===== src/rtl/tt_sweep_pkg.sv =====
// Shared types and constants for the truth-table sweep controller.
package tt_sweep_pkg;

    typedef enum logic [1:0] {
        ST_IDLE  = 2'd0,
        ST_APPLY = 2'd1,
        ST_EMIT  = 2'd2,
        ST_DONE  = 2'd3
    } sweep_state_t;

    typedef logic [7:0] truth_table_t;
    typedef logic [2:0] tt_idx_t;

    localparam tt_idx_t TT_LAST_IDX = 3'd7;

endpackage


===== src/rtl/tt_settle_timer.sv =====
// Loadable settle down-counter. A load sets the count to SETTLE_CYCLES-1 so
// that tc rises in the last of SETTLE_CYCLES enabled cycles.
module tt_settle_timer #(
    parameter int unsigned SETTLE_CYCLES = 4
) (
    input  logic clk,
    input  logic rst,
    input  logic load,
    input  logic en,
    output logic tc
);

    if (SETTLE_CYCLES < 1 || SETTLE_CYCLES > 255) begin : g_bad_settle
        $error("tt_settle_timer: SETTLE_CYCLES must be in 1..255");
    end

    localparam logic [7:0] RELOAD = 8'(SETTLE_CYCLES - 1);

    logic [7:0] cnt;

    // Reload on entry to a settle window, then count down and hold at zero.
    always_ff @(posedge clk) begin
        if (rst) begin
            cnt <= 8'd0;
        end else if (load) begin
            cnt <= RELOAD;
        end else if (en && cnt != 8'd0) begin
            cnt <= cnt - 8'd1;
        end
    end

    assign tc = (cnt == 8'd0);

endmodule


===== src/rtl/tt_sweep_ctrl.sv =====
// Truth-table sweep controller: walks all 8 input combinations of a 3-input
// logic function, samples its output after a settle window, streams each
// sample and builds observed / mismatch tables against an expected table.
// Optional build macro: TT_SWEEP_ABORT_ON_MISMATCH_EN ends the sweep at the
// first accepted sample that disagrees with the expected table.
//
// state | meaning
// IDLE  | accepts configuration and start
// APPLY | drives idx onto in1..in3 and waits for the settle timer
// EMIT  | presents the captured sample until smp_ready
// DONE  | one-cycle done pulse, pass is valid
module tt_sweep_ctrl
    import tt_sweep_pkg::*;
#(
    parameter int unsigned SETTLE_CYCLES = 4
) (
    input  logic       clk,
    input  logic       rst,
    input  logic       cfg_valid,
    output logic       cfg_ready,
    input  logic [7:0] cfg_table,
    input  logic       start,
    output logic       busy,
    output logic       in1,
    output logic       in2,
    output logic       in3,
    input  logic       fn_out,
    output logic       smp_valid,
    input  logic       smp_ready,
    output logic [2:0] smp_idx,
    output logic       smp_bit,
    output logic       smp_err,
    output logic       done,
    output logic [7:0] obs_table,
    output logic [7:0] mismatch,
    output logic       pass
);

    sweep_state_t state, state_nxt;
    truth_table_t exp_table, obs_q, mis_q;
    tt_idx_t      idx;
    logic         pass_q, smp_bit_q, smp_err_q;
    logic         settle_tc, settle_load, sweep_end;

`ifdef TT_SWEEP_ABORT_ON_MISMATCH_EN
    assign sweep_end = (idx == TT_LAST_IDX) || smp_err_q;
`else
    assign sweep_end = (idx == TT_LAST_IDX);
`endif

    assign settle_load = ((state == ST_IDLE) && start) ||
                         ((state == ST_EMIT) && smp_ready && !sweep_end);

    tt_settle_timer #(.SETTLE_CYCLES(SETTLE_CYCLES)) u_settle (
        .clk  (clk),
        .rst  (rst),
        .load (settle_load),
        .en   (state == ST_APPLY),
        .tc   (settle_tc)
    );

    // State register plus the table/index datapath it sequences.
    always_ff @(posedge clk) begin
        if (rst) begin
            state     <= ST_IDLE;
            exp_table <= '0;
            obs_q     <= '0;
            mis_q     <= '0;
            idx       <= '0;
            pass_q    <= 1'b0;
            smp_bit_q <= 1'b0;
            smp_err_q <= 1'b0;
        end else begin
            state <= state_nxt;
            case (state)
                ST_IDLE: begin
                    if (cfg_valid) exp_table <= cfg_table;
                    if (start) begin
                        idx    <= '0;
                        obs_q  <= '0;
                        mis_q  <= '0;
                        pass_q <= 1'b0;
                    end
                end
                ST_APPLY: begin
                    if (settle_tc) begin
                        obs_q[idx] <= fn_out;
                        mis_q[idx] <= fn_out ^ exp_table[idx];
                        smp_bit_q  <= fn_out;
                        smp_err_q  <= fn_out ^ exp_table[idx];
                    end
                end
                ST_EMIT: begin
                    // mis_q already holds this sample's bit, so pass is
                    // final here and visible throughout DONE.
                    if (smp_ready) begin
                        if (sweep_end) pass_q <= ~|mis_q;
                        else           idx    <= idx + 3'd1;
                    end
                end
                default: ;
            endcase
        end
    end

    // Next-state decode and Moore outputs.
    always_comb begin
        state_nxt         = state;
        cfg_ready         = 1'b0;
        smp_valid         = 1'b0;
        done              = 1'b0;
        {in1, in2, in3}   = 3'b000;
        case (state)
            ST_IDLE: begin
                cfg_ready = 1'b1;
                if (start) state_nxt = ST_APPLY;
            end
            ST_APPLY: begin
                {in1, in2, in3} = idx;
                if (settle_tc) state_nxt = ST_EMIT;
            end
            ST_EMIT: begin
                {in1, in2, in3} = idx;
                smp_valid       = 1'b1;
                if (smp_ready) state_nxt = sweep_end ? ST_DONE : ST_APPLY;
            end
            ST_DONE: begin
                done      = 1'b1;
                state_nxt = ST_IDLE;
            end
            default: state_nxt = ST_IDLE;
        endcase
    end

    assign busy      = ~cfg_ready;
    assign smp_idx   = idx;
    assign smp_bit   = smp_bit_q;
    assign smp_err   = smp_err_q;
    assign obs_table = obs_q;
    assign mismatch  = mis_q;
    assign pass      = pass_q;

endmodule


===== config.mk =====
export PLATFORM = asap7
export DESIGN_NAME = tt_sweep_ctrl
export DESIGN_NICKNAME = d
export VERILOG_FILES = /design/src/rtl/tt_sweep_pkg.sv /design/src/rtl/tt_settle_timer.sv /design/src/rtl/tt_sweep_ctrl.sv
export SDC_FILE = /design/constraint.sdc
export NUM_CORES = 1
export LEC_CHECK = 0
export ABC_CLOCK_PERIOD_IN_PS = 520
export BUFFER_PORTS_ARGS = -buffer_cell BUFx2_ASAP7_75t_R
export CORE_UTILIZATION = 50
export CORNER = WC
export DETAILED_ROUTE_END_ITERATION = 10
export PLACE_DENSITY = 0.74
export SLEW_MARGIN = 20
export SYNTH_ARGS = -nofsm -noshare
export SYNTH_HDL_FRONTEND = slang
export SYNTH_SLANG_ARGS = --single-unit

===== constraint.sdc =====
# times in ps, capacitances in fF
create_clock -name clk -period 520 [get_ports clk]
set_clock_uncertainty 10 [all_clocks]
set_input_delay 52 -clock clk [delete_from_list [all_inputs] [get_ports clk]]
set_output_delay 52 -clock clk [all_outputs]
set_load 1 [all_outputs]

After elaboration in Yosys (flattened, before gate mapping):

Cells that the tools add are included.

* output and inout bits: 29
* word-level logic and storage cells: 80
* bits in writable memories: 0
* latch bits: 0
* register bits: 40
* bits in read-only memories: 0
* input port bits: 14
* memories: 0

* equality and inequality tests: 9
* multiplexer cells: 32
* $mul: 0
* $lt $le $gt $ge: 2
* shifts and indexed selects: 0
* add/sub/neg operators: 2
* div/mod/pow operators: 0
* reductions and logical operators: 23
* bitwise gates (word level): 2

Operator list (count)
* $pmux W8 S2: 2
* $mux W8: 3
* $bwmux W8: 2
* $mux W2: 6
* $mux W1: 11
* $ne A2 B2 Y1 const B: 5
* $mux W3: 3
* $logic_not A8 Y1: 1
* $pmux W2 S4: 1
* $reduce_and A4 Y1: 2
* $reduce_bool A8 Y1: 1
* $reduce_or A8 Y1: 1
* $sub A8 B1 Y8 const B: 1
* $pmux W3 S2: 1
* $reduce_and A3 Y1: 2
* $reduce_bool A2 Y1: 3
* $logic_and A1 B1 Y1: 5
* $eq A2 B2 Y1 const B: 2
* $lt A3 B4 Y1 const B: 1
* $reduce_and A2 Y1: 2
* $reduce_or A2 Y1: 2
* $add A3 B1 Y3 const B: 1
* $bmux W1 S3: 1
* $demux W1 S3: 1
* 9 further kinds: 10

Longest topological paths before layout:

Gate-level depths: netlist of the first run.

* word-level depth: 7
* depth in mapped cells: 8
* depth with buffers taken out: 6

By module:

From an unflattened synthesis of the first run, not the netlist that was laid out.

* cells, all modules: 265
* area, all modules: 32.105 sq um

Modules (own cells, without submodules)
* tt_sweep_ctrl: sequential area each 9.331 sq um, area each 26.215 sq um, instances 1, cells an instance 220
* tt_settle_timer: sequential area each 2.333 sq um, area each 5.890 sq um, instances 1, cells an instance 45

Least setup slack after synthesis of the first run:

No wires, ideal clock.

* path type: flip-flop to flip-flop
* start point: reg idx[0], in the netlist smp_idx[0]
* end point: reg smp_err_q, in the netlist smp_err
* arrival time: 414.5 ps
* setup time: 8.5 ps
* required time: 501.5 ps
* cell stages (with the launch flop): 9
* path slack: 87.0 ps
* buffers on the path: 2
* clock period less this slack: 433.0 ps
* cell sequence: DFFHQNx1 > BUFx2 > NOR2x1 > AO33x2 > AOI21x1 > AND2x2 > XNOR2x2 > OA211x2 > BUFx2

* longest elaborated chain between the ends: 3

Ends and longest elaborated chain
* start: declaration: RTL line tt_sweep_ctrl.sv:41 `tt_idx_t idx;`
* start signal: assignment: RTL line tt_sweep_ctrl.sv:98 `else idx <= idx + 3'd1;`
* $bmux W1 S3: RTL line tt_sweep_ctrl.sv:90 `smp_err_q <= fn_out ^ exp_table[idx];`
* $mux W1 (not written as such): RTL line tt_sweep_ctrl.sv:90
* $xor A1 B1 Y1: RTL line tt_sweep_ctrl.sv:90
* end signal: assignment: RTL line tt_sweep_ctrl.sv:90
* end: declaration: RTL line tt_sweep_ctrl.sv:42 `logic pass_q, smp_bit_q, smp_err_q;`

No other way between the ends. The select of a mux whose other input is x is not followed.
A chain may end at the register's enable or synchronous reset.

Final worst setup path of the first run:

* start point: reg state[1]
* end point: out in1

* longest elaborated chain between the ends: 3
* elaborated cells between the ends (all ways): 4
* classes of those cells: eq/ne (2); mux (1); reduce/logical (1)

Ends and longest elaborated chain
* start: declaration: RTL line tt_sweep_ctrl.sv:39 `sweep_state_t state, state_nxt;`
* start signal: assignment: RTL line tt_sweep_ctrl.sv:74 `state <= state_nxt;`
* $eq A2 B2 Y1 / $eq A2 B1 Y1 (equally long branches): RTL line tt_sweep_ctrl.sv:113 `case (state)`
* $reduce_or A2 Y1 (no source line) *
* $mux W1 *: RTL line tt_sweep_ctrl.sv:113
* end: declaration: RTL line tt_sweep_ctrl.sv:24 `output logic in1,`

Every way passes the cells marked *; elsewhere a longest branch is shown, timed or not.

==> results of run 1 <==
==> cells by family after synthesis <==
kind of cell	Yosys count
AND/OR/NAND/NOR	86
AO/OA/AOI/OAI	63
buffers and inverters	60
flip-flops	40
XOR/XNOR	5
==> state kept, by name (all words and copies together) (netlist names) <==
register and flops:
exp_table 8, mismatch 8, obs_table 8, u_settle.cnt 8, smp_idx 3, state 2, pass 1, smp_bit 1
smp_err 1
==> how the worst max path moves through the flow <==
stage / from / endpoint / slack [ps] / cells after the start
after floorplan: smp_idx[0] / smp_err / 87 / 8
after global placement: u_settle.cnt[0] / obs_table[1] / 75 / 6
after detailed placement: u_settle.cnt[0] / obs_table[3] / 66 / 6
after CTS: state[1] / in1 / 52 / 5
after global routing: state[1] / in1 / 33 / 5
final: state[1] / in1 / 53 / 5
==> critical path, delay by kind of cell, from the launching register on <==
kind	cells	cell delay [ps]
AND/OR/NAND/NOR	1	47
buffers and inverters	3	104
flip-flops	1	134
AO/OA/AOI/OAI	1	40
==> power groups by stage <==
| stage | Combinational [mW] | Clock [mW] | Sequential, mW |
|---|---|---|---|
| floorplan | 0.0435 | 0 | 0.0844 |
| global route | 0.0501 | 0.0380 | 0.0830 |
| detailed placement | 0.0466 | 0 | 0.0858 |
| finish | 0.0476 | 0.0356 | 0.0827 |
| CTS | 0.0468 | 0.0359 | 0.0827 |
| global placement | 0.0463 | 0 | 0.0858 |
==> layer usage <==
layer	track usage (%)	part of all wire (%)	vias to the layer above
M6	0	0	0
M5	2.028	3.1	0
M7	0	0	-
M1	-	-	941
M4	2.771	8.1	31
M3	15.57	51	117
M2	15.81	38	1239
==> layout make-up <==
cell class	count	area, µm²	area share (%)
clock buffer	8	0.6269	1.748
sequential	40	11.66	32.52
tap	58	1.691	4.715
inverter	32	1.473	4.106
multi-input combinational	154	15.97	44.51
timing repair buffer	61	4.447	12.40
==> cells in the final DEF (no fill, tap or decap) <==
master and instances:
AO21x1 10, OR4x1 3, AND4x2 1, OA21x2 13, AO221x1 1, OA211x2 12, AND3x1 15, AOI211x1 2
INVx2 5, XOR2x2 1, AND5x1 2, NAND2x1 24, AOI22x1 1, AO33x2 5, OR3x1 1, NOR2x1 11
BUFx2 68, AOI21x1 5, AND2x2 17, XNOR2x2 4, BUFx4f 1, INVx1 27, AND4x1 8, AND5x2 1
OR2x2 3, AO32x1 8, OAI21x1 6, DFFHQNx1 40
==> per-stage QoR <==
step,hold WS (ps),worst slack (ps)
4_1_cts,2.447,52.32
5_1_grt,17.40,32.87
3_3_place_gp,86.01,74.70
2_1_floorplan,64.82,87.00
6_report,19.57,52.99
3_5_place_dp,85.46,65.76
==> reports/qor.yml, run 1 <==
crit_chain: "INVx1 -> NAND2x1 -> INVx2 -> OA21x2 -> BUFx2"
total_power_mw: 0.1658
post_cts_resized: 0
core_area_um2: 61.73
std_cell_rows: 29
synth_fa_ha_area_share_pct: 0
max_freq_ghz: 2.141
io_pins: 43
synth_comb_area_leader: "simple AND/OR/NAND/NOR gates"
cts_tree: "done"
fin_setup_tns_ps: 0
dp_hpwl_um: 443.2
synth_warnings: 1
rsz0062_at_grt: "false"
slew_headroom_pct: 37.57
yosys-top-cells-count: "DFFHQNx1 (40), INVx1 (27), NAND2x1 (24), BUFx2 (22), AND2x2 (17)"
synth.distinct_cells: 29
netlist_top_cells_area: "DFFHQNx1 (37%), NAND2x1 (6.7%), BUFx2 (5.1%)"
ys.flop_type: "DFFHQNx1"
syn_avg_cell_area_um2: 0.1232
min_period_ps: 467.0
slowest_stage: "DFFHQNx1"
finalNetCount: 308
cts_setup_buffers: 0
layout-drive-gt1-share_pct: 44.41
start_kind: "flop"
slowest_delay_ps: 134
wl_um: 583
ys_ff_latch: 40
dr.pass1.iters: 2
synth-compound-area-share_pct: 22.97
period_share_pct: 89.81
ff2ff_setup_slack_ps: 54
initial_core_util_pct: 50.69
hold_depth: 4
grt_pass1_wl_um: 964
dp_cells: 335
drt_iter0_markers: 54
worst_pin_slew_ps: 199.8
cts_buffers: 5
synth_fp_nets: 268
io_buffers: 42
routed_via_density: 6.595
crit_path_max_fanout: 10
synth_top_cell_by_area: "DFFHQNx1"
wirelength_m2_um: 222
cts_buffer_depth: 2
p_seq_share_pct: 49.8
combPwrFrac_pct: 28.7
rr_endpoint: "obs_table[1]"
hold_class: "input pin to flop"
post-route-util_pct: 58.10
drc: 0
vias: 2328
worstHoldEndpoint: "state[1]"
worstHoldStart: "smp_ready"
worstSkewPairLatency_ps: 80
stdcell_area_um2: 35.87
track_usage_pct: 7.461
root_buffer: "BUFx2"
cp.required_ps: 458
cts_max_level: 2
reg2reg_from: "u_settle.cnt[0]"
p_int_mw: 0.1148
reg2reg_depth: 6
synth_most_common_cell: "DFFHQNx1"
die_area_um2: 98.21
finalNonFillerCells: 353
setup_viol: 0
synth_area_um2: 31.29
hold_viol: 0
wl_m3_um: 295
nFillCells: 339
crit_path_end_kind: "output pin"
area_delta_synth_final_pct: 14.63
grt.overflow.total: 0
wl_per_cell_um: 1.652
synth-xor-area-share_pct: 2.563
slew_violations: 0
crit_type: "flop to output pin"
path_clk_slew_ps: 55
p_sw_share_pct: 30.49
synth_cells: 254
wl_m4_um: 47
grt_max_degree: 17
seq_area_frac_synth_pct: 37.28
synth_top_area_share_pct: 37.28
max_cap_violations: 0
cts_hold_buf: 1
grt_pass1_vias: 2175
die_x_um: 9.910
p_per_area_nw_per_um2: 4624
synth-simple-area-share_pct: 25.49
num_antenna_cells: 0
cts.sinks: 40
ir_worst_vdd_mv: 1.233
p_sw_mw: 0.05056
power_frac_clock_pct: 21.5
leakagePower_nw: 454.1
arrival_ps: 405
status: "completed"
async_reset_ff_share_pct: 0
gp_congestion: 0.5270
place_area_um2: 34.51
die-height_um: 9.910
ant_nets: 0
Note: power is estimated with default switching activity, not from simulation.
==> run 2, diff against run 1 <==
- CAP_MARGIN: unset -> 10
- PLACE_DENSITY: 0.74 -> 0.85
==> run 2 against run 1 <==
Clock power rose by 30%. Sequential power barely moved. First-iteration DRC count rose by 46%. Die area did not move. Total power rose by 6.4%. Design area rose by 0.53%. Sequential share of layout area fell by 0.17 points.
==> reports/qor.yml, run 2 (synthesis gave the netlist of run 1 again) <==
status: "completed"
leakagePower_nw: 459.5  # +1.2%
gp_congestion: 0.5338  # +1.3%
cts_buffer_depth: 2  # unchanged
drc: 0  # unchanged
final_cell_mix: "BUFx2 (65), DFFHQNx1 (40), INVx1 (27)"
hold_depth: 4  # unchanged
core_area_um2: 61.73  # unchanged
p_sw_share_pct: 29.22  # -1.3 points
dr.pass1.iters: 3  # +1
cts_tree: "done"
slew_headroom_pct: 38.47  # +0.89 points
hold_viol: 0  # unchanged
setup_ws_ps: 65.03  # +12.04 ps
path_clk_slew_ps: 58  # +2 ps
hold_class: "input pin to flop"
track_usage_pct: 7.595  # +0.13 points
grt_pass1_vias: 2146  # -1.3%
stdcell_area_um2: 36.06  # +0.53%
initial_core_util_pct: 50.69  # unchanged
start_kind: "flop"
worstSkewPairLatency_ps: 81  # about the same
slowest_delay_ps: 151  # +17 ps
nFillCells: 321  # -5.3%
worst_pin_slew_ps: 196.9  # -2.862 ps
layout-drive-gt1-share_pct: 44.22  # -0.19 points
p_per_area_nw_per_um2: 4896  # +5.9%
crit_path_frequent_cell: "AO33x2"
arrival_ps: 504  # +99 ps
critical_path.top_delay_family: "compound AO/OA/AOI/OAI gates"
grt_max_degree: 17  # unchanged
final_common_cell: "BUFx2"
power_frac_clock_pct: 26.2  # +4.7 points
crit_type: "flop to flop"
die-height_um: 9.910  # unchanged
ant_nets: 0  # unchanged
drt_iter0_markers: 79  # +46%
worstHoldStart: "smp_ready"
critical_path_buf_inv_count: 0  # -3
cp.required_ps: 569  # +111 ps
min_period_ps: 455.0  # -12.04 ps
io_pins: 43  # unchanged
reg2reg_from: "smp_idx[1]"
regArea_um2: 11.66  # unchanged
ir_worst_vdd_mv: 1.124  # -8.8%
dp_slack_ps: 73.50  # +7.739 ps
io_buffers: 42  # unchanged
rsz0062_at_grt: "false"
max_freq_ghz: 2.198  # +2.6%
std_cell_rows: 29  # unchanged
fin_setup_tns_ps: 0  # unchanged
grt_pass1_wl_um: 965  # +0.10%
num_antenna_cells: 0  # unchanged
slowest_stage: "DFFHQNx1"
wl_um: 584  # +0.17%
die_area_um2: 98.21  # unchanged
cts_buffers: 5  # unchanged
die_x_um: 9.910  # unchanged
p_seq_share_pct: 46.9  # -2.9 points
period_share_pct: 87.49  # -2.3 points
crit_path_end_kind: "flop"
crit_path_max_fanout: 14  # +4
root_buffer: "BUFx2"
setup_viol: 0  # unchanged
ff2ff_setup_slack_ps: 65  # +11 ps
area_delta_synth_final_pct: 15.24
multi_input_area_um2: 15.97  # unchanged
cts_max_level: 2  # unchanged
p_sw_mw: 0.05159  # +2.0%
p_int_mw: 0.1245  # +8.4%
rr_endpoint: "mismatch[1]"
dp_hpwl_um: 455.4  # +2.8%
whs_ps: 16.79  # -2.784 ps
combPwrFrac_pct: 26.8  # -1.9 points
reg2reg_depth: 6  # unchanged
crit_chain: "NOR2x1 -> AO33x2 -> AOI21x1 -> NAND2x1 -> OAI21x1 -> AO33x2"
place_area_um2: 34.44  # -0.21%
wl_per_cell_um: 1.659  # +0.46%
vias: 2296  # -1.4%
routed_via_density: 6.523  # -1.1%
slew_violations: 0  # unchanged
cts.sinks: 40  # unchanged
max_cap_violations: 0  # unchanged
grt.overflow.total: 0  # unchanged
worstHoldEndpoint: "state[1]"
finalNetCount: 307  # -0.32%
run 2: worst register-to-register path: stages (launching register included):
cell	delay [ps]
DFFHQNx1	151
NOR2x1	44
AO33x2	72
AOI21x1	32
NAND2x1	25
OAI21x1	46
AO33x2	55
run 2: repair_timing:
item	in CTS	in global routing
resized for setup	0	0
endpoints found under the hold margin	2	8
hold buffers	2	8
setup buffers	0	0
run 2: metal layers:
layer,wire [µm],global-route usage (%),vias to the layer above
M7,0,0,-
M6,0,0,0
M5,21,2.330,0
M4,52,3.102,30
M3,288,15.57,136
M2,221,15.95,1191
M1,-,-,939
run 2: how the worst max path moves through the flow:
| stage | slack (ps) | cells after the start | to | startpoint |
|---|---|---|---|---|
| floorplan | 87 | 8 | smp_err | smp_idx[0] |
| global placement | 82 | 6 | mismatch[6] | u_settle.cnt[0] |
| CTS | 64 | 6 | mismatch[6] | u_settle.cnt[0] |
| global route | 44 | 6 | mismatch[1] | smp_idx[1] |
| detailed placement | 73 | 6 | mismatch[6] | u_settle.cnt[0] |
| finish | 65 | 6 | mismatch[1] | smp_idx[1] |
run 2: cell type report:
cell class / count / share of cell area, %
Multi-Input combinational cell: 154 / 44.28
Sequential cell: 40 / 32.35
Timing Repair Buffer: 60 / 12.13
Tap cell: 58 / 4.691
Inverter: 32 / 4.084
Clock buffer: 8 / 2.467
run 2: power by group through the flow:
stage | combinational [mW] | clock [mW] | sequential [mW]
finish | 0.0474 | 0.0463 | 0.0829
global route | 0.0500 | 0.0487 | 0.0833
CTS | 0.0466 | 0.0465 | 0.0829
detailed placement | 0.0462 | 0 | 0.0860
global placement | 0.0459 | 0 | 0.0859
floorplan | 0.0435 | 0 | 0.0844
run 2: through the flow:
| stage | power, mW | utilization (%) | instances |
|---|---|---|---|
| CTS | 0.1760 | 57.46 | 344 |
| global route | 0.1821 | 58.41 | 352 |
| floorplan | 0.1279 | - | 254 |
| detailed placement | 0.1323 | 55.79 | 334 |
| finish | 0.1765 | 58.41 | 352 |
| global placement | 0.1319 | 55.79 | 334 |
==> run 3, diff against run 2 <==
- REMOVE_ABC_BUFFERS: unset -> 1
==> run 3 against run 2 <==
Combinational power is essentially flat. Critical endpoint is now mismatch[6]. Clock power shrank 16%. Total power shrank 4.2%. Hold slack gained 6.3 ps. Critical path depth is the same. Sequential share of layout area grew 0.092 points. Core utilization shrank 0.17 points. Highest routed layer unchanged. Sequential power is essentially flat. First-iteration DRC count shrank 48%. Routed wire length shrank 1.0%.
==> reports/qor.yml, run 3 (synthesis gave the netlist of run 1 again) <==
cts_hold_buf: 3  # +1
drc: 0  # unchanged
slew_violations: 0  # unchanged
reg2reg_depth: 6  # unchanged
die_area_um2: 98.21  # unchanged
cts_tree: "done"
cts_max_level: 2  # unchanged
rr_endpoint: "mismatch[6]"
finalNetCount: 308  # +0.33%
cts.sinks: 40  # unchanged
arrival_ps: 533  # +29 ps
dp_slack_ps: 66.43  # -7.068 ps
path_clk_slew_ps: 57  # about the same
cp.required_ps: 587  # +18 ps
m4_usage_pct: 2.688  # -0.41 points
area_delta_synth_final_pct: 14.91
regArea_um2: 11.66  # unchanged
dp_hpwl_um: 444.7  # -2.3%
ant_nets: 0  # unchanged
vias: 2329  # +1.4%
routed_via_density: 6.598  # +1.1%
p_per_area_nw_per_um2: 4706  # -3.9%
num_antenna_cells: 0  # unchanged
layout-drive-gt1-share_pct: 44.41  # +0.19 points
die-height_um: 9.910  # unchanged
status: "completed"
critical_path_buf_inv_count: 0  # unchanged
hold_viol: 0  # unchanged
max_freq_ghz: 2.144  # -2.4%
wl_um: 578  # -1.0%
cts_buffer_depth: 2  # unchanged
drt_iter0_markers: 41  # -48%
worstSkewPairLatency_ps: 79  # -2 ps
dr.pass1.iters: 3  # unchanged
cp_num_cells: 6  # unchanged
multi_input_area_um2: 15.97  # unchanged
setup_ws_ps: 53.66  # -11.38 ps
core_area_um2: 61.73  # unchanged
cts_setup_buffers: 0  # unchanged
io_buffers: 42  # unchanged
rsz0062_at_grt: "false"
post_cts_resized: 0  # unchanged
ir_worst_vdd_mv: 1.344  # +20%
critical_path.top_delay_family: "simple AND/OR/NAND/NOR gates"
min_period_ps: 466.3  # +11.38 ps
max_cap_violations: 0  # unchanged
grt.overflow.total: 0  # unchanged
grt-busiest-layer: "M2"
io_pins: 43  # unchanged
crit_path_max_fanout: 9  # -5
cts_buffers: 5  # unchanged
cp-startpoint: "u_settle.cnt[0]"
start_kind: "flop"
hold_class: "input pin to flop"
fin_setup_tns_ps: 0  # unchanged
crit_type: "flop to flop"
nFillCells: 330  # +2.8%
std_cell_rows: 29  # unchanged
leakagePower_nw: 457.5  # -0.43%
worst_pin_slew_ps: 201.5  # +4.556 ps
final_common_cell: "BUFx2"
slew_headroom_pct: 37.04  # -1.4 points
final_cell_mix: "BUFx2 (67), DFFHQNx1 (40), INVx1 (27)"
ff2ff_setup_slack_ps: 54  # -11 ps
crit_end: "mismatch[6]"
period_share_pct: 89.68  # +2.2 points
grt_max_degree: 17  # unchanged
grt_pass1_vias: 2121  # -1.2%
hold_depth: 3  # -1
setup_viol: 0  # unchanged
root_buffer: "BUFx2"
reg2reg_from: "u_settle.cnt[0]"
crit_chain: "AND5x2 -> AND4x2 -> OR2x2 -> OA21x2 -> NOR2x1 -> AO221x1"
grtUsagem3_pct: 14.49  # -1.1 points
initial_core_util_pct: 50.69  # unchanged
slowest_stage: "DFFHQNx1"
grt_pass1_wl_um: 933  # -3.3%
grt_util_m2_pct: 15.61  # -0.34 points
die_x_um: 9.910  # unchanged
gp_congestion: 0.5228  # -2.1%
track_usage_pct: 7.303  # -0.29 points
wl_per_cell_um: 1.637  # -1.3%
crit_path_end_kind: "flop"
slowest_delay_ps: 112  # -39 ps
## run 3: metal layers
metal	wire (µm)	part of all wire, %
M2	219	38
M3	277	48
M4	56	9.7
M5	24	4.2
M6	0	0
M7	0	0
## run 3: worst min path at each step
| stage | slack [ps] | end | from |
|---|---|---|---|
| 4_1_cts | 0.9 | state[0] | rst |
| 3_3_place_gp | 88 | u_settle.cnt[7] | u_settle.cnt[7] |
| 3_5_place_dp | 88 | u_settle.cnt[7] | u_settle.cnt[7] |
| 6_report | 23 | obs_table[7] | fn_out |
| 5_1_grt | 18 | obs_table[7] | fn_out |
| 2_1_floorplan | 33 | state[0] | rst |
## run 3: worst min-delay path: cells and delay by family
| family | cells | cell delay [ps] |
|---|---|---|
| AOI/OAI and AO/OA | 1 | 28 |
| and+or+nand+nor | 1 | 25 |
| buffers and inverters | 1 | 33 |
## run 3: power by group
part	internal, mW	total (mW)	switching (mW)
Clock	0.0161	0.0390	0.0229
Sequential	0.0782	0.0830	0.00469
Combinational	0.0232	0.0471	0.0236
## run 3: per-stage QoR
stage	utilization [%]	power, mW	hold WS (ps)	instances	cell area (µm²)
global route	58.24	0.1745	17.92	353	35.95
global placement	55.79	0.1315	87.52	334	34.44
detailed placement	55.79	0.1319	88.26	334	34.44
CTS	57.30	0.1686	0.9000	345	35.37
finish	58.24	0.1692	23.05	353	35.95
floorplan	-	0.1225	33.32	226	29.10
## run 3: cell type report
cell class / count / area share (%)
Clock inverter: 1 / 0.2028
Timing Repair Buffer: 61 / 12.37
Multi-Input combinational cell: 154 / 44.40
Sequential cell: 40 / 32.44
Inverter: 32 / 4.096
Tap cell: 58 / 4.704
Clock buffer: 7 / 1.784
